==> src/rtl/fft_input_loader_pkg.sv <==
// ============================================================================
// fft_input_loader_pkg
// Shared frame geometry and state type for the FFT input loader.
// Revision: 1.0
// ============================================================================
`default_nettype none

package fft_input_loader_pkg;

  localparam int N_POINTS = 2048;  // frame length, 4 banks of 2**ADDR_W words
  localparam int DATA_W   = 16;    // two's complement sample width
  localparam int ADDR_W   = 9;     // per-bank address width
  localparam int CNT_W    = ADDR_W + 2;  // sample index inside a frame

  typedef enum logic [1:0] {
    ST_IDLE  = 2'd0,
    ST_LOAD  = 2'd1,
    ST_START = 2'd2,
    ST_WAIT  = 2'd3
  } load_state_t;

endpackage

`default_nettype wire

==> src/rtl/fft_load_addr_gen.sv <==
// ============================================================================
// fft_load_addr_gen
// Frame sample counter. The low ADDR_W bits are the bank address, the top two
// bits select the bank, so x[n], x[n+512], x[n+1024], x[n+1536] share an address.
// Revision: 1.0
// ============================================================================
`default_nettype none

module fft_load_addr_gen
  import fft_input_loader_pkg::*;
(
  input  logic              clk,
  input  logic              rst_n,
  input  logic              inc,      // advance on an accepted, written sample
  input  logic              clr,      // restart the frame at sample 0
  output logic [ADDR_W-1:0] addr,
  output logic [3:0]        bank,     // one-hot bank write enable for this sample
  output logic              at_last   // counter sits on the final sample of a frame
);

  localparam logic [CNT_W-1:0] CNT_ONE = {{(CNT_W-1){1'b0}}, 1'b1};

  logic [CNT_W-1:0] cnt;

  // Sample counter; wraps naturally from N_POINTS-1 back to 0.
  always_ff @(posedge clk) begin
    if (!rst_n) begin
      cnt <= '0;
    end else if (clr) begin
      cnt <= '0;
    end else if (inc) begin
      cnt <= cnt + CNT_ONE;
    end
  end

  assign addr    = cnt[ADDR_W-1:0];
  assign bank    = 4'b0001 << cnt[CNT_W-1 -: 2];
  assign at_last = &cnt;

endmodule

`default_nettype wire

==> src/rtl/fft_input_loader.sv <==
// ============================================================================
// fft_input_loader
// Streams one 2048-sample frame into the radix-4 FFT core's four input banks,
// pulses the core start, then waits for a rising edge on the core ready.
// Optional feature macro: FFT_LOAD_LAST_EN (frame-length checking via last).
// Revision: 1.0
// ============================================================================
`default_nettype none

module fft_input_loader
  import fft_input_loader_pkg::*;
(
  input  logic              clk,
  input  logic              rst_n,
  input  logic              en,
  input  logic [DATA_W-1:0] sample,
  input  logic              valid,
  output logic              ready,
  output logic [DATA_W-1:0] data,
  output logic [ADDR_W-1:0] addr_wr,
  output logic [3:0]        we,
  output logic              start,
  input  logic              fft_rdy,
  output logic              busy,
  output logic              done,
  output logic              err,
  input  logic              last
);

  load_state_t       state, state_nxt;
  logic              beat;
  logic              wr;
  logic              cnt_inc;
  logic              cnt_clr;
  logic              rdy_q;
  logic              rdy_edge;
  logic [ADDR_W-1:0] cnt_addr;
  logic [3:0]        cnt_bank;
  logic              at_last;

  fft_load_addr_gen u_addr_gen (
    .clk     (clk),
    .rst_n   (rst_n),
    .inc     (cnt_inc),
    .clr     (cnt_clr),
    .addr    (cnt_addr),
    .bank    (cnt_bank),
    .at_last (at_last)
  );

  assign ready    = (state == ST_LOAD);
  assign busy     = (state != ST_IDLE);
  assign beat     = valid & ready;
  assign rdy_edge = fft_rdy & ~rdy_q;

`ifdef FFT_LOAD_LAST_EN
  logic flush, flush_nxt;
  logic set_err;

  // Next state and per-beat decisions, with frame-length checking against last.
  always_comb begin
    state_nxt = state;
    wr        = 1'b0;
    cnt_inc   = 1'b0;
    cnt_clr   = 1'b0;
    set_err   = 1'b0;
    flush_nxt = flush;
    case (state)
      ST_IDLE:  if (en) state_nxt = ST_LOAD;
      ST_LOAD: begin
        if (beat) begin
          if (flush) begin
            // Leftover samples of an over-long frame are swallowed up to its last.
            if (last) flush_nxt = 1'b0;
          end else if (last && !at_last) begin
            set_err = 1'b1;
            cnt_clr = 1'b1;
          end else begin
            wr      = 1'b1;
            cnt_inc = 1'b1;
            if (at_last) begin
              state_nxt = ST_START;
              if (!last) begin
                set_err   = 1'b1;
                flush_nxt = 1'b1;
              end
            end
          end
        end
      end
      ST_START: state_nxt = ST_WAIT;
      ST_WAIT:  if (rdy_edge) state_nxt = en ? ST_LOAD : ST_IDLE;
      default:  state_nxt = ST_IDLE;
    endcase
  end

  // Sticky error and discard-mode flags.
  always_ff @(posedge clk) begin
    if (!rst_n) begin
      err   <= 1'b0;
      flush <= 1'b0;
    end else begin
      flush <= flush_nxt;
      if (set_err) err <= 1'b1;
    end
  end
`else
  logic unused_last;
  assign unused_last = last;
  assign err         = 1'b0;

  // Next state and per-beat decisions; framing purely by sample count.
  always_comb begin
    state_nxt = state;
    wr        = 1'b0;
    cnt_inc   = 1'b0;
    cnt_clr   = 1'b0;
    case (state)
      ST_IDLE:  if (en) state_nxt = ST_LOAD;
      ST_LOAD: begin
        if (beat) begin
          wr      = 1'b1;
          cnt_inc = 1'b1;
          if (at_last) state_nxt = ST_START;
        end
      end
      ST_START: state_nxt = ST_WAIT;
      ST_WAIT:  if (rdy_edge) state_nxt = en ? ST_LOAD : ST_IDLE;
      default:  state_nxt = ST_IDLE;
    endcase
  end
`endif

  // State register.
  always_ff @(posedge clk) begin
    if (!rst_n) state <= ST_IDLE;
    else        state <= state_nxt;
  end

  // Core write port, start/done pulses and ready edge register.
  always_ff @(posedge clk) begin
    if (!rst_n) begin
      data    <= '0;
      addr_wr <= '0;
      we      <= 4'b0000;
      start   <= 1'b0;
      done    <= 1'b0;
      rdy_q   <= 1'b0;
    end else begin
      we    <= wr ? cnt_bank : 4'b0000;
      if (wr) begin
        data    <= sample;
        addr_wr <= cnt_addr;
      end
      // Start lags the final write by one cycle so it lands before the core switches source.
      start <= (state == ST_START);
      done  <= (state == ST_WAIT) && rdy_edge;
      rdy_q <= fft_rdy;
    end
  end

endmodule

`default_nettype wire

==> config.mk <==
export PLATFORM = asap7
export DESIGN_NAME = fft_input_loader
export DESIGN_NICKNAME = d
export VERILOG_FILES = /design/src/rtl/fft_input_loader_pkg.sv /design/src/rtl/fft_load_addr_gen.sv /design/src/rtl/fft_input_loader.sv
export SDC_FILE = /design/constraint.sdc
export NUM_CORES = 1
export LEC_CHECK = 0
export ABC_AREA = 1
export BUFFER_PORTS_ARGS = -buffer_cell BUFx3_ASAP7_75t_R
export CORE_MARGIN = 0.5
export CORE_UTILIZATION = 50
export CORNER = WC
export DETAILED_ROUTE_END_ITERATION = 8
export PLACE_DENSITY = 0.76
export RECOVER_POWER = 25
export SLEW_MARGIN = 5
export SYNTH_ARGS = -nofsm -noshare
export SYNTH_HDL_FRONTEND = slang
export SYNTH_SLANG_ARGS = --single-unit
==> constraint.sdc <==
# times in ps, capacitances in fF
create_clock -name clk -period 460 [get_ports clk]
set_clock_uncertainty 15 [all_clocks]
set_input_delay 92 -clock clk [delete_from_list [all_inputs] [get_ports clk]]
set_output_delay 92 -clock clk [all_outputs]
set_load 2 [all_outputs]
==> results of run 1 <==
[cells by family (layout without fill, tap and decap cells)]
| family | count (synthesis) | in the layout |
|---|---|---|
| AOI/OAI and AO/OA | 63 | 63 |
| buffers and inverters | 56 | 110 |
| and+or+nand+nor | 53 | 53 |
| DFF | 45 | 45 |
| other | 1 | 1 |
[power by group through the flow]
| stage | clock (W) | combinational (W) | sequential [W] |
|---|---|---|---|
| after floorplan | 0 | 0.0000218 | 0.000102 |
| after global placement | 0 | 0.0000311 | 0.000102 |
| after detailed placement | 0 | 0.0000313 | 0.000102 |
| after CTS | 0.0000426 | 0.0000315 | 0.0000984 |
| after global routing | 0.0000447 | 0.0000324 | 0.0000985 |
| final | 0.0000418 | 0.0000308 | 0.0000982 |
[flip-flops by register name, summed over array words and instances, names as in the netlist]
signal          flops
done                1
rdy_q               1
state               2
start               1
u_addr_gen.cnt     11
addr_wr             9
data               16
we                  4
[Yosys cell counts, types with 3 or more instances]
library cell,n
AND2x2_ASAP7_75t_R,6
AND3x1_ASAP7_75t_R,7
AO21x1_ASAP7_75t_R,8
AOI21x1_ASAP7_75t_R,10
BUFx2_ASAP7_75t_R,8
DFFHQNx1_ASAP7_75t_R,45
INVx1_ASAP7_75t_R,40
INVx2_ASAP7_75t_R,3
NAND2x1_ASAP7_75t_R,11
NAND2x2_ASAP7_75t_R,3
NOR2x1_ASAP7_75t_R,12
NOR2x2_ASAP7_75t_R,5
OA21x2_ASAP7_75t_R,39
OAI21x1_ASAP7_75t_R,4
[final cells by class]
type	instances	share of cell area
flip-flops and latches	45	0.382
inverters	44	0.0573
clock buffers	7	0.0161
multi-input cells	116	0.354
clock inverters	1	0.00212
well taps	54	0.0459
tie cells	1	0.00127
repair buffers	58	0.141
[layer usage]
metal  up-vias  track usage
M2         933        0.182
M5           0       0.0347
M7           -            0
M1         780            -
M6           0            0
M4          41       0.0273
M3          86        0.161
[stage by stage]
step / power [W] / area (um^2)
after floorplan: 0.000124 / 28.4
after detailed placement: 0.000134 / 34.0
after global routing: 0.000176 / 34.3
after global placement: 0.000133 / 34.0
final: 0.000171 / 34.3
after CTS: 0.000173 / 34.6
[how the worst min path moves through the flow]
stage | to | depth (start not counted) | slack, ps
detailed placement | done$_SDFF_PN0_ | 1 | 73
global placement | done$_SDFF_PN0_ | 1 | 71
floorplan | done$_SDFF_PN0_ | 1 | 67
global route | rdy_q$_SDFF_PN0_ | 2 | 13
finish | rdy_q$_SDFF_PN0_ | 2 | 19
CTS | rdy_q$_SDFF_PN0_ | 2 | 18
==> reports/metrics.sh, run 1 <==
WORSTHOLDPATHTYPE='in -> reg'
TIMING.MAX_SLEW.REL_SLACK=0.422
SYN_INST=218
POST_SYNTH_NUM_CELL_TYPES=27
NUMBER_OF_VIOLATIONS_OF_THE_MAX_CAPACITANCE_LIMIT=0
GRT_PASS1_VIAS=1832
LAYOUT_FILLER_CELL_COUNT=313
WORSTPATHMAXFANOUT=7
ANTENNA-DIODE-COUNT=0
CRITICAL_PATH_REQUIRED_PS=353
WORST_R2R_ENDPOINT='u_addr_gen.cnt[10]$_SDFFE_PN0P_'
FINAL_CELL_MIX='45 x DFFHQNx1_ASAP7_75t_R, 43 x BUFx3_ASAP7_75t_R, 41 x INVx1_ASAP7_75t_R, 39 x OA21x2_ASAP7_75t_R, 21 x BUFx2_ASAP7_75t_R'
CLOCK_TREE_ROOT_DRIVER_CELL='BUFx2_ASAP7_75t_R'
DRT-TOTAL-WL_UM=436
GROUTE.USAGE.OVERALL=0.0829
CTS_CLOCK_PIN_SLEW_FOR_THE_WORST_SETUP_AND_HOLD_PATHS_PS=60
GPL.FINAL_WEIGHTED_CONGESTION=0.497
RR_WORST_DEPTH=8
SYNTH_TOP_CELL_BY_AREA='DFFHQNx1_ASAP7_75t_R'
HOLD-WORST-SLACK_PS=19.4
SYNTHARSTFLOPSHARE=0
REG2REG_FROM='state[0]$_SDFFE_PN0P_'
SWITCHINGPOWER_W=0.0000438
CLOCK_POWER_SHARE=0.245
LAUNCH_POINT_OF_THE_CRITICAL_PATH='state[1]$_SDFFE_PN0P_'
CRITICAL_PATH_CELL_COUNT=3
MAPPEDNETLISTAREA_UM2=28.4
FIN_TNS_SETUP_PS=0
CRIT_TYPE='reg -> out'
CPMAXSTAGEDELAYCELL='DFFHQNx1_ASAP7_75t_R'
SHARE_COMB_OF_TOTAL_POWER=0.180
WORST-R2R-SETUP-SLACK_PS=48
CRIT_PATH_DAT_PS=313
GRT_START_MAX_NET_PINS=22
HP-START='fft_rdy'
CLK_PATH_BUF_DEPTH=2
PIN_SLEW_WITH_THE_LEAST_HEADROOM_TO_ITS_LIMIT_PS=185
DRTITER0DRC=20
SYNTH_XOR_AREA_FRAC=0
POWER.SHARE.SWITCHING=0.256
SYNTHESIS.AREA_PER_INSTANCE_UM2=0.130
P_INT_W=0.000126
AREA_DELTA_SYNTH_FINAL_PCT=20.7
CP-START-KIND='register'
LAYOUT.CORE_UTILIZATION=0.632
P_SEQ_FRAC=0.575
CHIPWIDTH_UM=8.54
PLACE_WORST_SETUP_SLACK_PS=62.8
SYNTHESIS.NETS=240
GLOBAL_ROUTE_WIRE_LENGTH_BEFORE_REPAIR_UM=753
WL_M3_UM=200
RSZ0062_AT_GRT='no'
NUMPORTBUFFERS=53
DOMINANT_SYNTHESIZED_FLOP_CELL='DFFHQNx1_ASAP7_75t_R'
CTS-BUFFERS-INSERTED=5
DETAILED_PLACE_HPWL_UM=320
MOST_FREQUENT_STANDARD_CELL_IN_THE_LAYOUT_EXCLUDING_FILL_AND_TAP_CELLS='DFFHQNx1_ASAP7_75t_R'
POWER-PER-CELL-AREA_nW_PER_UM2=4970
INITIAL_UTIL=0.524
FINAL_LAYOUT_SIZE_SUFFIX_GT1_FRAC=0.463
CTS_RESIZED=0
FINAL-MAX-SLEW-VIOLATION-COUNT=0
DOMINANT_COMBINATIONAL_CELL_FAMILY_BY_AREA_AFTER_SYNTHESIS='compound AO/OA/AOI/OAI gates'
STDCELL_COUNT=326
DIE_H_UM=8.54
CP.BUFFERS_INVERTERS=2
CTS_HOLD_REPAIR.BUFFERS=0
DRT_DRC_VIOLATIONS_LEFT=0
YS_FF_LATCH=45
MAX-VDD-IR-DROP_V=0.00118
DESIGN.DIE.AREA_UM2=73.0
GLOBALROUTEOVERFLOWTOTAL=0
YOSYSSEQAREASHARE=0.461
CTS_TREE='done'
CORE_AREA_UM2=54.3
IO_PINS=56
CRITPATHMAXSTAGEDELAY_PS=119
MULTI_INPUT_COMB_AREA_UM2=12.1
TIMING.FINAL.WS_SETUP_PS=39.8
SKEW_PAIR_LATE_INSERTION_DELAY_PS=81
POWER.STATIC_LEAKAGE_nW=448
WORST_SETUP_PATH_ENDPOINT='ready'
M4_LENGTH_UM=39
TIMING.CRITICAL_PATH.TO_TYPE='output pin'
FINALSETUPVIOLATIONS=0
YOSYS_WARNINGS=1
CRITICAL_PATH.CELL_CHAIN='INVx2 > NOR2x1 > BUFx3'
AVGROUTEDWIREPERCELL_UM=1.34
FINAL.MIN_CLOCK_PERIOD_PS=420
DPL.CELL_COUNT=318
ENDPOINTS_FAILING_HOLD=0
M2WIRELENGTH_UM=171
STD_CELL_ROWS=27
ROUTE.VIAS.TOTAL=1840
DRTANTENNAVIOLNETS=0
CTS-HTREE-LEVELS=2
LAYOUT.AREA.SEQ_UM2=13.1
POST_DRT_VIA_CELL_RATIO=5.64
SYNTHESIZED_AREA_FRACTION_OCCUPIED_BY_ADDER_CELLS=0
CTS.REPAIR_TIMING.SETUP_BUFFER_COUNT=0
SYNTH_LARGEST_TYPE_AREA_FRACTION=0.461
ACHIEVABLE-FREQUENCY_MHz=2380
POST_SYNTHESIS_COMPOUND_GATE_AREA_FRACTION=0.234
LARGEST_DELAY_SHARE_FAMILY_WORST_PATH='flip-flops'
POST_SYNTH_AND_OR_NAND_NOR_AREA_FRACTION=0.195
DRTPASS1ITERATIONS=2
LAYOUT.NETS=293
YOSYS-TOP-CELLS-AREA='DFFHQNx1_ASAP7_75t_R 46%, OA21x2_ASAP7_75t_R 14%, INVx1_ASAP7_75t_R 6.2%'
DR_TOP_LAYER='M5'
POST-ROUTE-PERIOD-UTIL=0.914
STATUS='finished clean'
CTS_SINKS=45
(Power assumes the default switching activity.)
==> inputs of run 2 (changes only) <==
- RECOVER_POWER: 25 -> 100
- SKIP_CTS_REPAIR_TIMING: not set -> 1
==> run 2 against run 1 <==
  * Sequential share of layout area up 0.69 points
  * Worst hold slack about the same
  * Design area down 1.8%
  * Register-to-register slack worse by 15 ps
  * Largest cell class unchanged
  * First-iteration DRC count up 30%
  * Global-route usage unchanged
  * Die area unchanged
  * Total power down 0.87%
  * Critical path type is now reg -> reg
  * Combinational power down 5%
  * Maximum frequency down 1.6%
  * Highest routed layer unchanged
  * Critical endpoint is now data[0]$_SDFFE_PN0P_
  * Clock power about the same
  * Clock-buffer cell count unchanged
==> reports/metrics.sh, run 2 (synthesis gave the netlist of run 1 again) <==
POWER.STATIC_LEAKAGE_nW=420
LAUNCH_POINT_OF_THE_CRITICAL_PATH='state[0]$_SDFFE_PN0P_'
CTS-BUFFERS-INSERTED=5
REG2REG_FROM='state[0]$_SDFFE_PN0P_'
INITIAL_UTIL=0.524
CLK_PATH_BUF_DEPTH=2
FIN_TNS_SETUP_PS=0
LARGEST_REG_FLOPS=16
LAYOUT.NETS=293
CRITICAL_PATH_REQUIRED_PS=506
FINAL.MIN_CLOCK_PERIOD_PS=427
POWER-PER-CELL-AREA_nW_PER_UM2=5020
MAX-VDD-IR-DROP_V=0.00118
GPL.FINAL_WEIGHTED_CONGESTION=0.497
CORE_AREA_UM2=54.3
NUMBER_OF_VIOLATIONS_OF_THE_MAX_CAPACITANCE_LIMIT=0
CRIT_TYPE='reg -> reg'
PIN_SLEW_WITH_THE_LEAST_HEADROOM_TO_ITS_LIMIT_PS=184
TIMING.MAX_SLEW.REL_SLACK=0.424
GRT_USE_M2=0.182
GRT.BUSIEST_LAYER='M2'
GRT_START_MAX_NET_PINS=22
TIMING.CRITICAL_PATH.TO_TYPE='register'
ROUTE.VIAS.TOTAL=1851
DRTITER0DRC=26
STATUS='finished clean'
GROUTE.USAGE.OVERALL=0.0829
DRTANTENNAVIOLNETS=0
POST-ROUTE-PERIOD-UTIL=0.928
WORST-R2R-SETUP-SLACK_PS=33
ACHIEVABLE-FREQUENCY_MHz=2340
DPL.CELL_COUNT=318
GRT_UTIL_M3=0.161
SKEW_PAIR_LATE_INSERTION_DELAY_PS=81
DRT-TOTAL-WL_UM=440
CLOCK_TREE_ROOT_DRIVER_CELL='BUFx2_ASAP7_75t_R'
WORSTPATHMAXFANOUT=21
FINALSETUPVIOLATIONS=0
PLACE_WORST_SETUP_SLACK_PS=62.8
CP-START-KIND='register'
PLACEDINSTANCEAREA_UM2=34.0
IO_PINS=56
NUMPORTBUFFERS=53
CTS_TREE='done'
DETAILED_PLACE_HPWL_UM=320
FINAL_CELL_MIX='45 x DFFHQNx1_ASAP7_75t_R, 45 x BUFx2_ASAP7_75t_R, 43 x INVx1_ASAP7_75t_R, 39 x OA21x2_ASAP7_75t_R, 19 x BUFx3_ASAP7_75t_R'
CHIPWIDTH_UM=8.54
CTS-HTREE-LEVELS=2
TIMING.FINAL.WS_SETUP_PS=32.9
DESIGN.DIE.AREA_UM2=73.0
HOLD-WORST-SLACK_PS=19.4
TOP_REGS='data: 16 flops, u_addr_gen.cnt: 11 flops, addr_wr: 9 flops'
DIE_H_UM=8.54
FINAL_LAYOUT_SIZE_SUFFIX_GT1_FRAC=0.445
FINAL_AREA_UM2=33.7
AREA_DELTA_SYNTH_FINAL_PCT=18.6
DRTPASS1ITERATIONS=2
WORST_SETUP_PATH_ENDPOINT='data[0]$_SDFFE_PN0P_'
REGISTERS.TOP_BY_FF_COUNT='data'
DRT_DRC_VIOLATIONS_LEFT=0
CRIT_PATH_DAT_PS=473
M4_TRACK_USAGE_GR=0.0273
WORST_R2R_ENDPOINT='data[0]$_SDFFE_PN0P_'
FINAL-MAX-SLEW-VIOLATION-COUNT=0
GLOBALROUTEOVERFLOWTOTAL=0
ANTENNA-DIODE-COUNT=0
ENDPOINTS_FAILING_HOLD=0
RR_WORST_DEPTH=5
WORSTHOLDPATHTYPE='in -> reg'
POST_DRT_VIA_CELL_RATIO=5.68
HP-START='fft_rdy'
STDCELL_COUNT=326
AVGROUTEDWIREPERCELL_UM=1.35
GLOBAL_ROUTE_WIRE_LENGTH_BEFORE_REPAIR_UM=753
CTS_SINKS=45
GRT_PASS1_VIAS=1832
CTS_CLOCK_PIN_SLEW_FOR_THE_WORST_SETUP_AND_HOLD_PATHS_PS=56
STD_CELL_ROWS=27
RSZ0062_AT_GRT='no'
==> run 2: cell types whose count changed in the layout (fill, tap and decap cells not counted), moves of 2 or more <==
cell,change
NOR2x2_ASAP7_75t_R,-2
INVx1_ASAP7_75t_R,+2
BUFx3_ASAP7_75t_R,-24
INVx2_ASAP7_75t_R,-2
BUFx2_ASAP7_75t_R,+24
NOR2x1_ASAP7_75t_R,+2
==> run 2: routing by layer <==
metal  vias to the layer above  wire, um
M1                         780         -
M2                         945       173
M3                          85       201
M4                          41        39
M5                           0        24
M6                           0         0
M7                           -         0
==> run 2: through the flow <==
| stage | util | power, W |
|---|---|---|
| 2_1_floorplan | - | 0.000124 |
| 3_3_place_gp | 0.626 | 0.000133 |
| 3_5_place_dp | 0.626 | 0.000134 |
| 4_1_cts | 0.637 | 0.000173 |
| 5_1_grt | 0.621 | 0.000174 |
| 6_report | 0.621 | 0.000169 |
==> run 2: worst min path at each step <==
stage	end	slack, ps	depth (start not counted)
final	rdy_q$_SDFF_PN0_	19	2
after global routing	rdy_q$_SDFF_PN0_	13	2
after CTS	rdy_q$_SDFF_PN0_	18	2
after detailed placement	done$_SDFF_PN0_	73	1
after global placement	done$_SDFF_PN0_	71	1
after floorplan	done$_SDFF_PN0_	67	1
==> run 2: area by class of cell <==
class	instances	area, um^2
fill	334	20.6
sequential	45	13.1
multi-input combinational	116	11.9
timing repair buffer	58	4.51
inverter	44	1.94
tap	54	1.57
clock buffer	7	0.554
clock inverter	1	0.0729
tie	1	0.0437
==> run 2: power by group <==
part / switching (W) / internal [W]
sequential: 0.00000140 / 0.0000967
clock: 0.0000276 / 0.0000142
combinational: 0.0000146 / 0.0000144
total: 0.0000436 / 0.000125
==> run 2: critical path, stage by stage, from the launching register on <==
cell and delay [ps]:
DFFHQNx1_ASAP7_75t_R 91, INVx1_ASAP7_75t_R 56, NAND3x2_ASAP7_75t_R 55, INVx1_ASAP7_75t_R 46, BUFx2_ASAP7_75t_R 86, OA21x2_ASAP7_75t_R 55
==> inputs of run 3 (changes only) <==
--- a/config.mk
+++ b/config.mk
@@ -9,7 +9,9 @@
 export BUFFER_PORTS_ARGS = -buffer_cell BUFx3_ASAP7_75t_R
+export CELL_PAD_IN_SITES_DETAIL_PLACEMENT = 1
+export CELL_PAD_IN_SITES_GLOBAL_PLACEMENT = 2
 export CORE_MARGIN = 0.5
-export CORE_UTILIZATION = 50
+export CORE_UTILIZATION = 34
 export CORNER = WC
 export DETAILED_ROUTE_END_ITERATION = 8
-export PLACE_DENSITY = 0.76
+export PLACE_DENSITY_LB_ADDON = 0.1
 export RECOVER_POWER = 100
==> constraint.sdc (replaced) <==
# times in ps, capacitances in fF
create_clock -name clk -period 460 [get_ports clk]
set_clock_uncertainty 15 [all_clocks]
set_input_delay 69 -clock clk [delete_from_list [all_inputs] [get_ports clk]]
set_output_delay 69 -clock clk [all_outputs]
set_load 2 [all_outputs]
==> run 3 against run 2 <==
  * Largest cell class unchanged
  * Non-clock buffer count increased by 1
  * First-iteration DRC count decreased by 62%
  * Critical path type is now reg -> out
  * Core utilization decreased by 20 points
  * Via count decreased by 0.70%
  * Register-to-register slack improved by 30 ps
==> reports/metrics.sh, run 3 (synthesis gave the netlist of run 1 again) <==
GRT_PASS1_VIAS=1878
DRTPASS1ITERATIONS=2
CRIT_PATH_DAT_PS=317
LAYOUT.NETS=294
POST-ROUTE-PERIOD-UTIL=0.872
DRTITER0DRC=10
TIMING.MAX_SLEW.REL_SLACK=0.427
TIMING.CRITICAL_PATH.TO_TYPE='output pin'
FINAL-MAX-SLEW-VIOLATION-COUNT=0
CP-START-KIND='register'
CRIT_TYPE='reg -> out'
ENDPOINTS_FAILING_HOLD=0
ROUTE.VIAS.TOTAL=1838
DESIGN.DIE.AREA_UM2=103
CTS_SINKS=45
DETAILED_PLACE_HPWL_UM=355
TOP_REGS='data: 16 flops, u_addr_gen.cnt: 11 flops, addr_wr: 9 flops'
FINAL_LAYOUT_SIZE_SUFFIX_GT1_FRAC=0.449
RSZ0062_AT_GRT='no'
POWER.STATIC_LEAKAGE_nW=424
GRT_START_MAX_NET_PINS=23
POWER-PER-CELL-AREA_nW_PER_UM2=5050
DRT_DRC_VIOLATIONS_LEFT=0
M2WIRELENGTH_UM=209
WORSTHOLDPATHTYPE='in -> reg'
NUMBER_OF_VIOLATIONS_OF_THE_MAX_CAPACITANCE_LIMIT=0
CLK_PATH_BUF_DEPTH=2
IO_PINS=56
GRT.BUSIEST_LAYER='M2'
CLOCK_TREE_ROOT_DRIVER_CELL='BUFx2_ASAP7_75t_R'
CTS_CLOCK_PIN_SLEW_FOR_THE_WORST_SETUP_AND_HOLD_PATHS_PS=65
STD_CELL_ROWS=33
CORE_AREA_UM2=80.8
CTS-BUFFERS-INSERTED=5
FINAL_CELL_MIX='45 x DFFHQNx1_ASAP7_75t_R, 45 x BUFx2_ASAP7_75t_R, 42 x INVx1_ASAP7_75t_R, 39 x OA21x2_ASAP7_75t_R, 19 x BUFx3_ASAP7_75t_R'
REGISTERS.TOP_BY_FF_COUNT='data'
CP.BUFFERS_INVERTERS=2
FINAL.MIN_CLOCK_PERIOD_PS=401
GLOBAL_ROUTE_WIRE_LENGTH_BEFORE_REPAIR_UM=818
INITIAL_UTIL=0.352
LAYOUT_FILLER_CELL_COUNT=519
SKEW_PAIR_LATE_INSERTION_DELAY_PS=83
WORSTPATHMAXFANOUT=7
WL_M3_UM=217
CTS-HTREE-LEVELS=2
CPMAXSTAGEDELAYCELL='DFFHQNx1_ASAP7_75t_R'
PIN_SLEW_WITH_THE_LEAST_HEADROOM_TO_ITS_LIMIT_PS=183
M4_LENGTH_UM=34
GRT_UTIL_M3=0.120
MAX-VDD-IR-DROP_V=0.00141
AVGROUTEDWIREPERCELL_UM=1.43
PLACE_WORST_SETUP_SLACK_PS=68.9
GLOBALROUTEOVERFLOWTOTAL=0
AREA_DELTA_SYNTH_FINAL_PCT=20.3
CHIPWIDTH_UM=10.1
TIMING.FINAL.WS_SETUP_PS=59.0
DIE_H_UM=10.1
GPL.FINAL_WEIGHTED_CONGESTION=0.526
M4_TRACK_USAGE_GR=0.0227
POST_DRT_VIA_CELL_RATIO=5.44
CRITICAL_PATH.CELL_CHAIN='INVx2 > NOR2x1 > BUFx2'
CRITPATHMAXSTAGEDELAY_PS=118
ANTENNA-DIODE-COUNT=0
STATUS='finished clean'
LARGEST_DELAY_SHARE_FAMILY_WORST_PATH='flip-flops'
DRT-TOTAL-WL_UM=485
ACHIEVABLE-FREQUENCY_MHz=2490
FIN_TNS_SETUP_PS=0
GROUTE.USAGE.OVERALL=0.0631
CTS_TREE='done'
LARGEST_REG_FLOPS=16
CRITICAL_PATH_REQUIRED_PS=376
GRT_USE_M2=0.141
FINALSETUPVIOLATIONS=0
DRTANTENNAVIOLNETS=0
NUMPORTBUFFERS=53
-- run 3: tightest hold or removal path, cell delays in order --
cell and delay [ps]:
BUFx3_ASAP7_75t_R 21, OA21x2_ASAP7_75t_R 34, OA21x2_ASAP7_75t_R 23
-- run 3: final cells by class --
type	instances	area [um^2]	area share
flip-flops and latches	45	13.1	0.383
multi-input cells	116	11.9	0.348
repair buffers	59	4.58	0.134
inverters	44	2.00	0.0584
well taps	66	1.92	0.0562
clock buffers	6	0.569	0.0166
clock inverters	1	0.0729	0.00213
tie cells	1	0.0437	0.00128
-- run 3: final timing paths --
| check | startpoint | end | slack, ps | cells after the start |
|---|---|---|---|---|
| hold reg to reg | u_addr_gen.cnt[1]$_SDFFE_PN0P_ | addr_wr[1]$_SDFFE_PN0P_ | 65 | 1 |
| setup reg to reg | state[1]$_SDFFE_PN0P_ | u_addr_gen.cnt[10]$_SDFFE_PN0P_ | 63 | 7 |
| setup / recovery | state[1]$_SDFFE_PN0P_ | ready | 59 | 3 |
| hold / removal | sample[11] | data[11]$_SDFFE_PN0P_ | 16 | 3 |
-- run 3: routing by layer --
metal  vias to the layer above  part of all wire
M6                           0                 0
M7                           -                 0
M5                           0             0.049
M3                          72              0.45
M2                         949              0.43
M4                          37             0.070
M1                         780                 -
-- run 3: power breakdown --
part / total (W) / internal, W / switching, W / leakage, nW
sequential: 0.0000984 / 0.0000967 / 0.00000160 / 117
clock: 0.0000449 / 0.0000167 / 0.0000282 / 10.0
combinational: 0.0000295 / 0.0000146 / 0.0000146 / 297
-- run 3: per-stage QoR --
stage           util  hold WS (ps)  total power [W]  instances  area, um^2
5_1_grt        0.423          8.49         0.000179        338        34.2
4_1_cts        0.433         -13.4         0.000177        337        35.0
6_report       0.423          15.7         0.000173        338        34.2
2_1_floorplan      -          65.0         0.000124        218        28.4
3_5_place_dp   0.425          70.3         0.000134        330        34.3
3_3_place_gp   0.425          69.8         0.000134        330        34.3
